This design was run with a modified .lib file in place of the original IHP SG13G2 PDK's. Gate delays, capacitances and power were changed (see the excerpt below), so these are not the results of the original IHP SG13G2. The PDK's .lef, .gds and wire RC files are unchanged.

[src/rtl/run_fsm.sv]
// Multi-channel run detector/framer: per-channel IDLE/ARM/RUN/STOP FSM with glitch rejection,
// a post-run low guard and end-of-run pulses. Define RUN_FSM_RUNLEN_EN to add run-length capture.
module run_fsm #(
    parameter int CH       = 4,
    parameter int CW       = 8,
    parameter int MIN_HIGH = 2,
    parameter int STOP_LEN = 3
) (
    input  logic                 clk,
    input  logic                 ar,
    input  logic [CH-1:0]        x,
    output logic [CH-1:0]        f,
    output logic [CH-1:0]        done
`ifdef RUN_FSM_RUNLEN_EN
    ,
    output logic [CH*CW-1:0]     run_len
`endif
);

    typedef enum logic [1:0] {
        IDLE = 2'd0,
        ARM  = 2'd1,
        RUN  = 2'd2,
        STOP = 2'd3
    } state_t;

    localparam logic [CW-1:0] C_MIN_HIGH = CW'(MIN_HIGH);
    localparam logic [CW-1:0] C_STOP_LEN = CW'(STOP_LEN);
    localparam logic [CW-1:0] C_ONE      = CW'(1);
`ifdef RUN_FSM_RUNLEN_EN
    localparam logic [CW-1:0] C_LEN_MAX  = '1;
`endif

    for (genvar g = 0; g < CH; g++) begin : g_ch
        state_t        r_state;
        logic [CW-1:0] r_cnt;
        logic          r_f;
        logic          r_done;
        logic          w_x;
        logic [CW-1:0] w_cnt_inc;
`ifdef RUN_FSM_RUNLEN_EN
        logic [CW-1:0] r_len;
        logic [CW-1:0] r_run_len;
        assign run_len[g*CW +: CW] = r_run_len;
`endif

        assign w_x       = x[g];
        assign w_cnt_inc = r_cnt + C_ONE;
        assign f[g]      = r_f;
        assign done[g]   = r_done;

        always_ff @(posedge clk or posedge ar) begin
            if (ar) begin
                r_state   <= IDLE;
                r_cnt     <= '0;
                r_f       <= 1'b0;
                r_done    <= 1'b0;
`ifdef RUN_FSM_RUNLEN_EN
                r_len     <= '0;
                r_run_len <= '0;
`endif
            end else begin
                // NOTE: non-blocking throughout; the default below is overridden later in the same edge.
                r_done <= 1'b0;
                case (r_state)
                    IDLE: begin
                        if (w_x) begin
                            if (MIN_HIGH == 1) begin
                                r_state <= RUN;
                                r_f     <= 1'b1;
`ifdef RUN_FSM_RUNLEN_EN
                                r_len   <= C_ONE;
`endif
                            end else begin
                                r_state <= ARM;
                                r_cnt   <= C_ONE;
                            end
                        end
                    end
                    ARM: begin
                        if (!w_x) begin
                            r_state <= IDLE;
                        end else if (w_cnt_inc == C_MIN_HIGH) begin
                            r_state <= RUN;
                            r_f     <= 1'b1;
`ifdef RUN_FSM_RUNLEN_EN
                            r_len   <= C_MIN_HIGH;
`endif
                        end else begin
                            r_cnt <= w_cnt_inc;
                        end
                    end
                    RUN: begin
                        if (w_x) begin
`ifdef RUN_FSM_RUNLEN_EN
                            if (r_len != C_LEN_MAX) r_len <= r_len + C_ONE;
`endif
                        end else begin
                            r_state   <= STOP;
                            r_cnt     <= '0;
                            r_f       <= 1'b0;
                            r_done    <= 1'b1;
`ifdef RUN_FSM_RUNLEN_EN
                            r_run_len <= r_len;
`endif
                        end
                    end
                    STOP: begin
                        // A high level only restarts the guard interval.
                        if (w_x) begin
                            r_cnt <= '0;
                        end else if (w_cnt_inc == C_STOP_LEN) begin
                            r_state <= IDLE;
                        end else begin
                            r_cnt <= w_cnt_inc;
                        end
                    end
                    default: begin
                        r_state <= IDLE;
                        r_f     <= 1'b0;
                        r_done  <= 1'b0;
                    end
                endcase
            end
        end
    end

endmodule

[config.mk]
export PLATFORM = ihp-sg13g2
export DESIGN_NAME = run_fsm
export DESIGN_NICKNAME = d
export VERILOG_FILES = /design/src/rtl/run_fsm.sv
export SDC_FILE = /design/constraint.sdc
export NUM_CORES = 1
export LEC_CHECK = 0
export BUFFER_PORTS_ARGS = -buffer_cell sg13g2_buf_2
export CORE_MARGIN = 18
export CORE_UTILIZATION = 30
export DETAILED_ROUTE_END_ITERATION = 12
export HOLD_SLACK_MARGIN = 0.12
export LIB_FILES = /design/modified/sg13g2_stdcell_typ_1p20V_25C.lib
export PLACE_DENSITY_LB_ADDON = 0.3
export SKIP_CTS_REPAIR_TIMING = 1
export SLEW_MARGIN = 20
export SYNTH_ARGS = -nofsm -noshare
export SYNTH_HDL_FRONTEND = slang
export SYNTH_SLANG_ARGS = --single-unit
[constraint.sdc]
create_clock -name clk -period 1.26 [get_ports clk]
set_input_delay 0.063 -clock clk [delete_from_list [all_inputs] [get_ports clk]]
set_output_delay 0.063 -clock clk [all_outputs]
set_load 0.01 [all_outputs]
[ihp-sg13g2_excerpts/config.mk]
# From ihp-sg13g2/config.mk (excerpt)
# A value set with ?= is a default, which the design's own settings replace.
export DONT_USE_CELLS += \
sg13g2_lgcp_1 \
sg13g2_sighold \
sg13g2_slgcp_1 \
sg13g2_dfrbp_2
export CORE_MARGIN ?= 17.5
export PLACE_DENSITY ?= 0.65
export MIN_ROUTING_LAYER    ?= Metal2
export MAX_ROUTING_LAYER    ?= Metal5
[ihp-sg13g2_excerpts/tech.lef]
# From ihp-sg13g2/lef/sg13g2_tech.lef (excerpt)
LAYER Metal2
  TYPE ROUTING ;
  DIRECTION VERTICAL ;
  PITCH 0.48 ;
  WIDTH 0.20 ;
END Metal2
LAYER Metal3
  TYPE ROUTING ;
  DIRECTION HORIZONTAL ;
  PITCH 0.42 ;
  WIDTH 0.20 ;
END Metal3
LAYER Metal4
  TYPE ROUTING ;
  DIRECTION VERTICAL ;
  PITCH 0.48 ;
  WIDTH 0.20 ;
END Metal4
LAYER Metal5
  TYPE ROUTING ;
  DIRECTION HORIZONTAL ;
  PITCH 0.42 ;
  WIDTH 0.20 ;
END Metal5
# From ihp-sg13g2/lef/sg13g2_stdcell.lef (excerpt)
SITE CoreSite
  CLASS CORE ;
  SIZE 0.48 BY 3.78 ;
END CoreSite
[ihp-sg13g2_excerpts/setRC.tcl]
# From ihp-sg13g2/setRC.tcl (excerpt)
# kohm/um and pF/um, for estimates until the routed wires are extracted.
set_layer_rc -layer Metal2 -resistance 2.53519E-03 -capacitance 1.69121E-04
set_layer_rc -layer Metal3 -resistance 1.54329E-03 -capacitance 1.82832E-04
set_layer_rc -layer Metal4 -resistance 6.31424E-04 -capacitance 1.66454E-04
set_layer_rc -layer Metal5 -resistance 6.84051E-04 -capacitance 8.57431E-05
set_wire_rc -signal -resistance 2.07259E-03 -capacitance 1.73072E-04
set_wire_rc -clock -resistance 2.48603E-03 -capacitance 1.44812E-04
[ihp-sg13g2_excerpts/modified/cells.lib]
/* Modified .lib (not the original IHP SG13G2 values) */
/* An excerpt, not the whole library; the values are the modified ones that the flow read. It holds,
   for a selection of cell families, the type with the most instances after synthesis. Some cells of
   the worst setup path after layout are included. Some of that path's arcs have their delay table,
   with only the index points near the path's slews and loads. Of an arc's conditions, only those
   that set its delay on the path are kept. Further tables are examples, with their first few index
   points only. Everything else is left out. */
/* /design/modified/sg13g2_stdcell_typ_1p20V_25C.lib (modified) */
library (sg13g2_stdcell_typ_1p20V_25C) {
  delay_model : table_lookup;
  capacitive_load_unit (1,pf);
  leakage_power_unit : "1pW";
  time_unit : "1ns";
  voltage_unit : "1V";
  input_threshold_pct_fall : 50;
  input_threshold_pct_rise : 50;
  nom_voltage : 1.2;
  output_threshold_pct_fall : 50;
  output_threshold_pct_rise : 50;
  slew_lower_threshold_pct_fall : 20;
  slew_lower_threshold_pct_rise : 20;
  slew_upper_threshold_pct_fall : 80;
  slew_upper_threshold_pct_rise : 80;
  power_lut_template (POWER_7x7ds1) {
    variable_1 : input_transition_time;
    variable_2 : total_output_net_capacitance;
  }
  lu_table_template (TIMING_DELAY_7x7ds1) {
    variable_1 : input_net_transition;
    variable_2 : total_output_net_capacitance;
  }
  power_lut_template (passive_POWER_7x1ds1) {
    variable_1 : input_transition_time;
  }
  cell (sg13g2_a21oi_1) {
    area : 9.072;
    cell_leakage_power : 121.346;
    pin (Y) {
      direction : "output";
      function : "!((A1*A2)+B1)";
      internal_power () {
        related_pin : "B1";
        rise_power (POWER_7x7ds1) {
          index_1 ("0.0186, 0.0966");
          index_2 ("0.001, 0.0234");
          values ( \
            "0.00255754, 0.00306783", \
            "0.00248975, 0.00278401" \
          );
        }
      }
    }
    pin (A1) {
      direction : "input";
      capacitance : 0.00328517;
    }
    pin (A2) {
      direction : "input";
      capacitance : 0.00332394;
    }
    pin (B1) {
      direction : "input";
      capacitance : 0.00313734;
    }
  }
  cell (sg13g2_a221oi_1) {
    area : 14.5152;
    pin (Y) {
      direction : "output";
      function : "!((A1*A2)+(B1*B2)+C1)";
      timing () {
        related_pin : "B2";
        timing_sense : negative_unate;
        timing_type : combinational;
        when : "(A1 * !A2 * B1 * !C1)";
        cell_rise (TIMING_DELAY_7x7ds1) {
          index_1 ("0.174, 0.3294");
          index_2 ("0.001, 0.0234, 0.039");
          values ( \
            "0.0944934, 0.218605, 0.301256", \
            "0.114035, 0.249593, 0.333762" \
          );
        }
      }
    }
    pin (A1) {
      direction : "input";
      capacitance : 0.00323354;
    }
    pin (A2) {
      direction : "input";
      capacitance : 0.00327269;
    }
    pin (B1) {
      direction : "input";
      capacitance : 0.00318774;
    }
    pin (B2) {
      direction : "input";
      capacitance : 0.00329244;
    }
    pin (C1) {
      direction : "input";
      capacitance : 0.00311293;
    }
  }
  cell (sg13g2_a22oi_1) {
    area : 10.8486;
    pin (Y) {
      direction : "output";
      function : "!((A1*A2)+(B1*B2))";
      timing () {
        related_pin : "B2";
        timing_sense : negative_unate;
        timing_type : combinational;
        when : "(A1 * !A2)";
        cell_rise (TIMING_DELAY_7x7ds1) {
          index_1 ("0.0186, 0.0966");
          index_2 ("0.001, 0.0234");
          values ( \
            "0.0293261, 0.108775", \
            "0.046031, 0.129992" \
          );
        }
      }
    }
    pin (A1) {
      direction : "input";
      capacitance : 0.00338293;
    }
    pin (A2) {
      direction : "input";
      capacitance : 0.0033743;
    }
    pin (B1) {
      direction : "input";
      capacitance : 0.00331128;
    }
    pin (B2) {
      direction : "input";
      capacitance : 0.00328678;
    }
  }
  cell (sg13g2_and2_1) {
    area : 9.072;
    cell_leakage_power : 145.867;
    pin (X) {
      direction : "output";
      function : "(A*B)";
      timing () {
        related_pin : "A";
        timing_sense : positive_unate;
        timing_type : combinational;
        cell_rise (TIMING_DELAY_7x7ds1) {
          index_1 ("0.0186, 0.0966");
          index_2 ("0.001, 0.0234, 0.039");
          values ( \
            "0.0397785, 0.0810492, 0.107271", \
            "0.0590923, 0.100947, 0.127123" \
          );
        }
      }
    }
    pin (A) {
      direction : "input";
      capacitance : 0.00284767;
    }
    pin (B) {
      direction : "input";
      capacitance : 0.00284045;
    }
  }
  cell (sg13g2_buf_1) {
    area : 7.2576;
    cell_leakage_power : 125.761;
    pin (X) {
      direction : "output";
      function : "A";
      timing () {
        related_pin : "A";
        timing_sense : positive_unate;
        timing_type : combinational;
        cell_rise (TIMING_DELAY_7x7ds1) {
          index_1 ("0.0186, 0.0966");
          index_2 ("0.001, 0.0234");
          values ( \
            "0.0243534, 0.0565044", \
            "0.0406574, 0.0731217" \
          );
        }
      }
    }
    pin (A) {
      direction : "input";
      capacitance : 0.00199178;
    }
  }
  cell (sg13g2_dfrbpq_1) {
    area : 48.9888;
    cell_leakage_power : 352.256;
    pin (Q) {
      direction : "output";
      function : "IQ";
      timing () {
        related_pin : "CLK";
        timing_sense : non_unate;
        timing_type : rising_edge;
        cell_fall (TIMING_DELAY_7x7ds1) {
          index_1 ("0.0186, 0.0966");
          index_2 ("0.0234, 0.039, 0.0648");
          values ( \
            "0.146383, 0.170612, 0.210601", \
            "0.172797, 0.197122, 0.237091" \
          );
        }
      }
    }
    pin (CLK) {
      direction : "input";
      capacitance : 0.00301895;
      internal_power () {
        rise_power (passive_POWER_7x1ds1) {
          index_1 ("0.0186, 0.0966");
          values ( \
            "0.013919, 0.0134322" \
          );
        }
      }
    }
    pin (D) {
      direction : "input";
      capacitance : 0.00154739;
    }
    pin (RESET_B) {
      direction : "input";
      capacitance : 0.00554446;
    }
    ff (IQ,IQN) {
      clear : "RESET_B'";
      clocked_on : "CLK";
      next_state : "D";
    }
  }
  cell (sg13g2_inv_1) {
    area : 5.4432;
    cell_leakage_power : 68.6735;
    pin (Y) {
      direction : "output";
      function : "!(A)";
      timing () {
        related_pin : "A";
        timing_sense : negative_unate;
        timing_type : combinational;
        cell_rise (TIMING_DELAY_7x7ds1) {
          index_1 ("0.0186, 0.0966, 0.174");
          index_2 ("0.001, 0.0234, 0.039");
          values ( \
            "0.0170687, 0.0704644, 0.106354", \
            "0.0330617, 0.105725, 0.143044", \
            "0.0410512, 0.133655, 0.175327" \
          );
        }
      }
    }
    pin (A) {
      direction : "input";
      capacitance : 0.00346961;
    }
  }
  cell (sg13g2_mux2_1) {
    area : 18.144;
    cell_leakage_power : 147.803;
    pin (X) {
      direction : "output";
      function : "(!S*A0)+(S*A1)";
      timing () {
        related_pin : "A0";
        timing_sense : positive_unate;
        timing_type : combinational;
        cell_rise (TIMING_DELAY_7x7ds1) {
          index_1 ("0.0186, 0.0966");
          index_2 ("0.001, 0.0234");
          values ( \
            "0.0715415, 0.135491", \
            "0.103701, 0.167952" \
          );
        }
      }
    }
    pin (A0) {
      direction : "input";
      capacitance : 0.0025303;
    }
    pin (A1) {
      direction : "input";
      capacitance : 0.002625;
    }
    pin (S) {
      direction : "input";
      capacitance : 0.00459578;
    }
  }
  cell (sg13g2_nand2_1) {
    area : 7.2576;
    cell_leakage_power : 102.369;
    pin (Y) {
      direction : "output";
      function : "!(A*B)";
    }
    pin (A) {
      direction : "input";
      capacitance : 0.00372285;
    }
    pin (B) {
      direction : "input";
      capacitance : 0.00384177;
    }
  }
  cell (sg13g2_nand2_2) {
    area : 10.8864;
    pin (Y) {
      direction : "output";
      function : "!(A*B)";
      timing () {
        related_pin : "B";
        timing_sense : negative_unate;
        timing_type : combinational;
        cell_fall (TIMING_DELAY_7x7ds1) {
          index_1 ("0.0966, 0.174, 0.3294");
          index_2 ("0.001, 0.0468, 0.078");
          values ( \
            "0.0487522, 0.14463, 0.201757", \
            "0.0601174, 0.171448, 0.231163", \
            "0.074322, 0.215476, 0.282359" \
          );
        }
      }
    }
    pin (A) {
      direction : "input";
      capacitance : 0.00721319;
    }
    pin (B) {
      direction : "input";
      capacitance : 0.00736994;
    }
  }
  cell (sg13g2_nand3_1) {
    area : 9.072;
    pin (Y) {
      direction : "output";
      function : "!(A*B*C)";
      timing () {
        related_pin : "A";
        timing_sense : negative_unate;
        timing_type : combinational;
        cell_fall (TIMING_DELAY_7x7ds1) {
          index_1 ("0.0186, 0.0966");
          index_2 ("0.0234, 0.039");
          values ( \
            "0.153207, 0.23231", \
            "0.184519, 0.264073" \
          );
        }
      }
    }
    pin (A) {
      direction : "input";
      capacitance : 0.0037149;
    }
    pin (B) {
      direction : "input";
      capacitance : 0.00388224;
    }
    pin (C) {
      direction : "input";
      capacitance : 0.00384313;
    }
  }
  cell (sg13g2_nor2_1) {
    area : 7.2576;
    cell_leakage_power : 111.947;
    pin (Y) {
      direction : "output";
      function : "!(A+B)";
    }
    pin (A) {
      direction : "input";
      capacitance : 0.00392248;
    }
    pin (B) {
      direction : "input";
      capacitance : 0.00376559;
    }
  }
  cell (sg13g2_nor4_2) {
    area : 21.7728;
    pin (Y) {
      direction : "output";
      function : "!(A+B+C+D)";
      timing () {
        related_pin : "C";
        timing_sense : negative_unate;
        timing_type : combinational;
        cell_rise (TIMING_DELAY_7x7ds1) {
          index_1 ("0.0186, 0.0966");
          index_2 ("0.001, 0.0468");
          values ( \
            "0.0585533, 0.234564", \
            "0.0737056, 0.251283" \
          );
        }
      }
    }
    pin (A) {
      direction : "input";
      capacitance : 0.00742896;
    }
    pin (B) {
      direction : "input";
      capacitance : 0.00737514;
    }
    pin (C) {
      direction : "input";
      capacitance : 0.00731696;
    }
    pin (D) {
      direction : "input";
      capacitance : 0.00713882;
    }
  }
  cell (sg13g2_o21ai_1) {
    area : 9.072;
    cell_leakage_power : 150.702;
    pin (Y) {
      direction : "output";
      function : "!((A1+A2)*B1)";
      timing () {
        related_pin : "A1";
        timing_sense : negative_unate;
        timing_type : combinational;
        cell_rise (TIMING_DELAY_7x7ds1) {
          index_1 ("0.0186, 0.0966, 0.174");
          index_2 ("0.001, 0.0234");
          values ( \
            "0.0334207, 0.111813", \
            "0.0476741, 0.128016", \
            "0.056942, 0.141882" \
          );
        }
      }
      internal_power () {
        related_pin : "B1";
        rise_power (POWER_7x7ds1) {
          index_1 ("0.0186, 0.0966");
          index_2 ("0.001, 0.0234");
          values ( \
            "0.00234755, 0.00305944", \
            "0.00213496, 0.00273227" \
          );
        }
      }
    }
    pin (A1) {
      direction : "input";
      capacitance : 0.00418072;
    }
    pin (A2) {
      direction : "input";
      capacitance : 0.00414234;
    }
    pin (B1) {
      direction : "input";
      capacitance : 0.00397994;
    }
  }
  cell (sg13g2_or2_1) {
    area : 9.072;
    cell_leakage_power : 122.938;
    pin (X) {
      direction : "output";
      function : "(A+B)";
      timing () {
        related_pin : "A";
        timing_sense : positive_unate;
        timing_type : combinational;
        cell_rise (TIMING_DELAY_7x7ds1) {
          index_1 ("0.0186, 0.0966");
          index_2 ("0.001, 0.0234");
          values ( \
            "0.0496027, 0.10766", \
            "0.0823068, 0.140825" \
          );
        }
      }
    }
    pin (A) {
      direction : "input";
      capacitance : 0.00288844;
    }
    pin (B) {
      direction : "input";
      capacitance : 0.00268763;
    }
  }
}
(results with the modified .lib)
# Yosys cells after proc, flatten, opt, wreduce, memory -nomap -nowiden
# Cells that the tools add are included.
# classes
n_mux	80
add_sub_neg	4
eq_ne	56
n_reduce_logical	20
# op_table
operator	count
8-bit 2-to-1 mux	24
8-bit case mux with 4 select lines	4
8-bit by 2-bit equality test with 1-bit output, second input constant	8
2-bit != test, second input constant	28
2-bit 2-to-1 mux	24
5-bit AND reduction	8
8-bit by 1-bit adder with 8-bit output, second input constant	4
2-bit case mux with 4 select lines	4
3-bit != test, second input constant	8
1-bit 2-to-1 mux	20
2-bit equality test, second input constant	8
4-bit AND reduction	4
2-bit by 1-bit equality test with 1-bit output, second input constant	4
2-bit logical NOT	4
1-bit case mux with 2 select lines	4
2-bit nonzero test	4
# totals
register_bits	48
out_inout_bits	8

# Longest topological paths before layout
# logic_depth
word_depth	5
depth_mapped	7
ltp_nobuf	5

# Worst setup path after synthesis
# Ideal clock, no wire load.
# synth_timing
kind	register to register
from	register g_ch[3].r_cnt[5]
to	register g_ch[3].r_cnt[7]
setup_slack_ns	0.441
arrival_ns	0.736
stages_incl_launch_ff	7
synth_period_minus_slack_ns	0.819
cell_sequence	dfrbpq_1 buf_16 nor4_2 nand3_1 a221oi_1 nand3_1 nand3_1
# synth_between
elab_chain_len	4
# synth_lines
element	line_no	rtl
from (decl)	36	logic [CW-1:0] r_cnt;
from (signal assigned)	90	r_cnt <= w_cnt_inc;
from (signal assigned)	115	r_cnt <= w_cnt_inc;
8-bit by 1-bit adder with 8-bit output *	48	assign w_cnt_inc = r_cnt + C_ONE;
8-bit by 2-bit equality test with 1-bit output (tied with other cells)	112	end else if (w_cnt_inc == C_STOP_LEN) begin
3-bit != test (no source line) (tied with other cells)	--	
5-bit AND reduction (no source line) or 8-bit case mux with 4 select lines (tied branches)	--	
# Every way passes the cells marked *; elsewhere a longest branch is shown, timed or not. The select of a mux whose other input is x is not followed.
# A chain may end at the register's enable or synchronous reset.

# Worst setup path in the final report
# layout_timing
from	register g_ch[3].r_cnt[5]
to	register g_ch[3].r_cnt[3]
# layout_between
elab_chain_len	4
# layout_lines
element	line_no
8-bit by 1-bit adder with 8-bit output *	48
8-bit by 2-bit equality test with 1-bit output (on tied branches)	112, 83
3-bit != test (no source line) or 2-bit != test (tied branches)	--
5-bit AND reduction (no source line) *	--
# Every way passes the cells marked *; elsewhere a longest branch is shown, timed or not.

# Cells and area after synthesis, for the excerpt's cell types
# synth_cells_by_type
cell_type	count	total_area_um2
dfrbpq_1	48	2351.5
o21ai_1	42	381.0
a21oi_1	33	299.4
nor2_1	33	239.5
inv_1	32	174.2
buf_1	26	188.7
nand2_1	23	166.9
nand3_1	21	190.5
a22oi_1	17	184.4
and2_1	10	90.7
a221oi_1	4	58.1
or2_1	4	36.3
mux2_1	2	36.3
nor4_2	1	21.8
nand2_2	1	10.9
other types (14)	109	1235.6
all cells	406	5665.7

# Worst setup path after layout, arc by arc
# Extracted parasitics: loads include the wires, and delays are computed at the effective capacitance, not at the whole load.
# layout_launch
kind	register to register
launch_clock_arrival_ns	0.1032
# layout_path_arcs
cell_type	arc	edges	input_wire_delay_ns	in_slew_ns	output_load_pF	arc_delay_ns
dfrbpq_1	CLK->Q	rise->fall	0.0000	0.0219	0.0396	0.1722
nor4_2	C->Y	fall->rise	0.0007	0.0884	0.0052	0.0886
nand3_1	A->Y	rise->fall	0.0000	0.0704	0.0272	0.1934
a221oi_1	B2->Y	fall->rise	0.0003	0.2041	0.0299	0.2589
nand2_2	B->Y	rise->fall	0.0006	0.2566	0.0197	0.1193
a22oi_1	B2->Y	fall->rise	0.0003	0.0812	0.0037	0.0529
# layout_capture
arrival_ns	0.9905
t_required_ns	1.2794
setup_slack_ns	0.2889

(results with the modified .lib)
==> results.toml <==
[run_status]
outcome = "finished, final reports clean"

[yosys]
yosys_warnings = 1
ys_types = 29
synth_xor_area_share_pct = 0
ys_ff_latch = 48
synth-compound-area-share_pct = 21.0
syn_inst = 406
syn_avg_cell_area_um2 = 14.0
syn-cell-area_mm2 = 0.00567
synthMuxAreaShare_pct = 0.640
synthSimpleGateAreaFrac_pct = 28.5
synth_top_flop_cell = "dfrbpq_1"
ys_seq_area_share_pct = 41.5
syn-num-nets = 412
synth_comb_area_leader = "simple AND/OR/NAND/NOR gates"

[die]
start_util_pct = 30.4
boundaryPins = 14
die_area_mm2 = 0.0301
rows = 36
die_h_um = 173
die_w_um = 173
tapCellCount = 0
core_area_mm2 = 0.0186

[run]
cap_violations = 0

[finish]
area_growth_pct = 2.59
num_antenna_cells = 0
layout-drive-gt1-share_pct = 5.70
final_util_pct = 31.2
nFillCells = 1253
nets = 429
final_area_mm2 = 0.00581

[timing]
rsz0062_at_grt = "false"
drv_fanout = 0
fin_tns_setup_ns = 0
setup_ws_ns = 0.289
max_freq_ghz = 1.03
finalClockSkew_ns = 0.00342
max_slew.worst_pin.slew_ns = 0.272
timing.final.crit_period_ns = 0.971
max_slew_margin_pct = 89.2
finalHoldViolCount = 0
whs_ns = 0.127
drv_slew = 0
period_share_pct = 77.1
setup_viol = 0

[hold_path]
hp-start = "x[0]"
min_to = "g_ch[0].r_done"
hold_depth = 3
hold_path.class = "input port to flip-flop"

[detailed_routing]
dr_total_vias = 2790
vias_per_cell = 6.63
detail_route.wl_per_cell_um = 22.3
ant_nets = 0
drtIter0Drc = 179
drtPass1Iterations = 4
routed_wl_um = 9390
drc_errors = 0

[power]
pwr-share-seq_pct = 54.1
clkPwrFrac_pct = 11.4
p_switching_uw = 2090
p_per_area_mw_per_mm2 = 1170
leakage_uw = 0.849
vdd_ir_drop_max_mv = 14.1
sw_frac_of_total_pct = 30.8
cellInternalPower_uw = 4700
combPwrFrac_pct = 34.5

[clock_network]
cts_buffer_depth = 2
root_buffer = "buf_4"
path_clk_slew_ns = 0.03
htree_num_levels = 3
cts_tree = "done"
numClockSinks = 48
clk_latency_ns = 0.11
cts-buffers-inserted = 9

[setup_path]
reg2regPathDepth = 5
reg2reg_to = "g_ch[3].r_cnt[3]"
cp_data_required_time_ns = 1.28
crit_type = "flip-flop to flip-flop"
reg2reg_slack_ns = 0.29
crit_fanout = 7
critPathLaunchType = "flip-flop"
crit_arrival_ns = 0.99
r2r_start = "g_ch[3].r_cnt[5]"
setup.worst_path.end_class = "flip-flop"

[grt]
antenna_found_initial = 0
grt_pass1_wl_um = 16300
grt_pass1_vias = 2786
grt_max_degree = 9
grt_remaining_overflow = 0
track_usage_pct = 4.47

[placed_design]
place_hpwl_um = 6900
placed_cell_area_mm2 = 0.00567
place_congestion = 0.454
portBuffers = 13
place_ws_ns = 0.304
-- state kept, by name, summed over array words and instances (netlist names) --
register	flops
g_ch.r_cnt	32
g_ch.r_done	4
g_ch.r_state	8
g_ch.r_f	4
-- power groups by stage --
stage	Combinational (uW)	Sequential [uW]	Clock (uW)
global route	2600	3730	862
detailed placement	2320	3690	0
floorplan	2190	3450	0
global placement	2320	3680	0
CTS	2330	3670	804
finish	2340	3670	775
-- routing by layer --
layer | track usage, % | routed length (um) | up-vias
Metal1 | - | - | 1483
Metal2 | 11.6 | 4980 | 1244
Metal3 | 6.84 | 4190 | 63
Metal4 | 0.0149 | 219 | 0
Metal5 | 0 | 0 | -
-- through the flow --
step                cells  total power, uW
floorplan             406             5640
global placement      411             6010
detailed placement    411             6010
CTS                   420             6800
global route          421             7190
finish                421             6780
-- cells in the final DEF (no fill, tap or decap), drive strengths merged --
cell	count
or4	2
a221oi	4
and3	6
nor2	33
a22oi	17
or3	2
nand4	10
nor3	14
nor4	9
dfrbpq	48
nand3	21
nand2	24
mux2	2
and4	6
or2	4
nor2b	13
dlygate4sd3	1
o21ai	42
a21o	21
and2	10
buf	47
inv	32
a21oi	33
nand3b	5
nand2b	15
-- worst max-delay path, stage by stage (launching register included) --
cell and delay [ns]:
dfrbpq_1 0.17, nor4_2 0.09, nand3_1 0.19, a221oi_1 0.26
nand2_2 0.12, a22oi_1 0.05
-- worst max path at each step --
stage / from / endpoint / cells after the start
2_1_floorplan: ar / g_ch[0].r_cnt[0] / 1
5_1_grt: g_ch[3].r_cnt[5] / g_ch[3].r_cnt[3] / 5
3_3_place_gp: g_ch[3].r_cnt[5] / g_ch[3].r_cnt[7] / 5
3_5_place_dp: g_ch[3].r_cnt[5] / g_ch[3].r_cnt[3] / 5
4_1_cts: g_ch[3].r_cnt[5] / g_ch[3].r_cnt[3] / 5
6_report: g_ch[3].r_cnt[5] / g_ch[3].r_cnt[3] / 5
-- layout make-up --
class	instances	area, um^2	area share, %
Clock buffer	9	131	2.25
Multi-Input combinational cell	293	2840	48.9
Timing Repair Buffer	39	316	5.43
Sequential cell	48	2350	40.4
Inverter	32	174	3.00
-- synth_stat cells, types with 8 or more instances --
| library cell | n | area, um^2 |
|---|---|---|
| a21o_1 | 21 | 267 |
| a21oi_1 | 33 | 299 |
| a22oi_1 | 17 | 184 |
| and2_1 | 10 | 90.7 |
| buf_1 | 26 | 189 |
| dfrbpq_1 | 48 | 2350 |
| inv_1 | 32 | 174 |
| nand2_1 | 23 | 167 |
| nand2b_1 | 15 | 136 |
| nand3_1 | 21 | 191 |
| nand4_1 | 10 | 109 |
| nor2_1 | 33 | 240 |
| nor2b_1 | 13 | 118 |
| nor3_1 | 14 | 127 |
| nor4_1 | 8 | 87.1 |
| o21ai_1 | 42 | 381 |
-- logic make-up after synthesis --
group,count (synthesis)
compound gates,117
buf+inv,65
mux,2
simple gates,174
flops,48
Note: power is estimated with default switching activity, not from simulation.
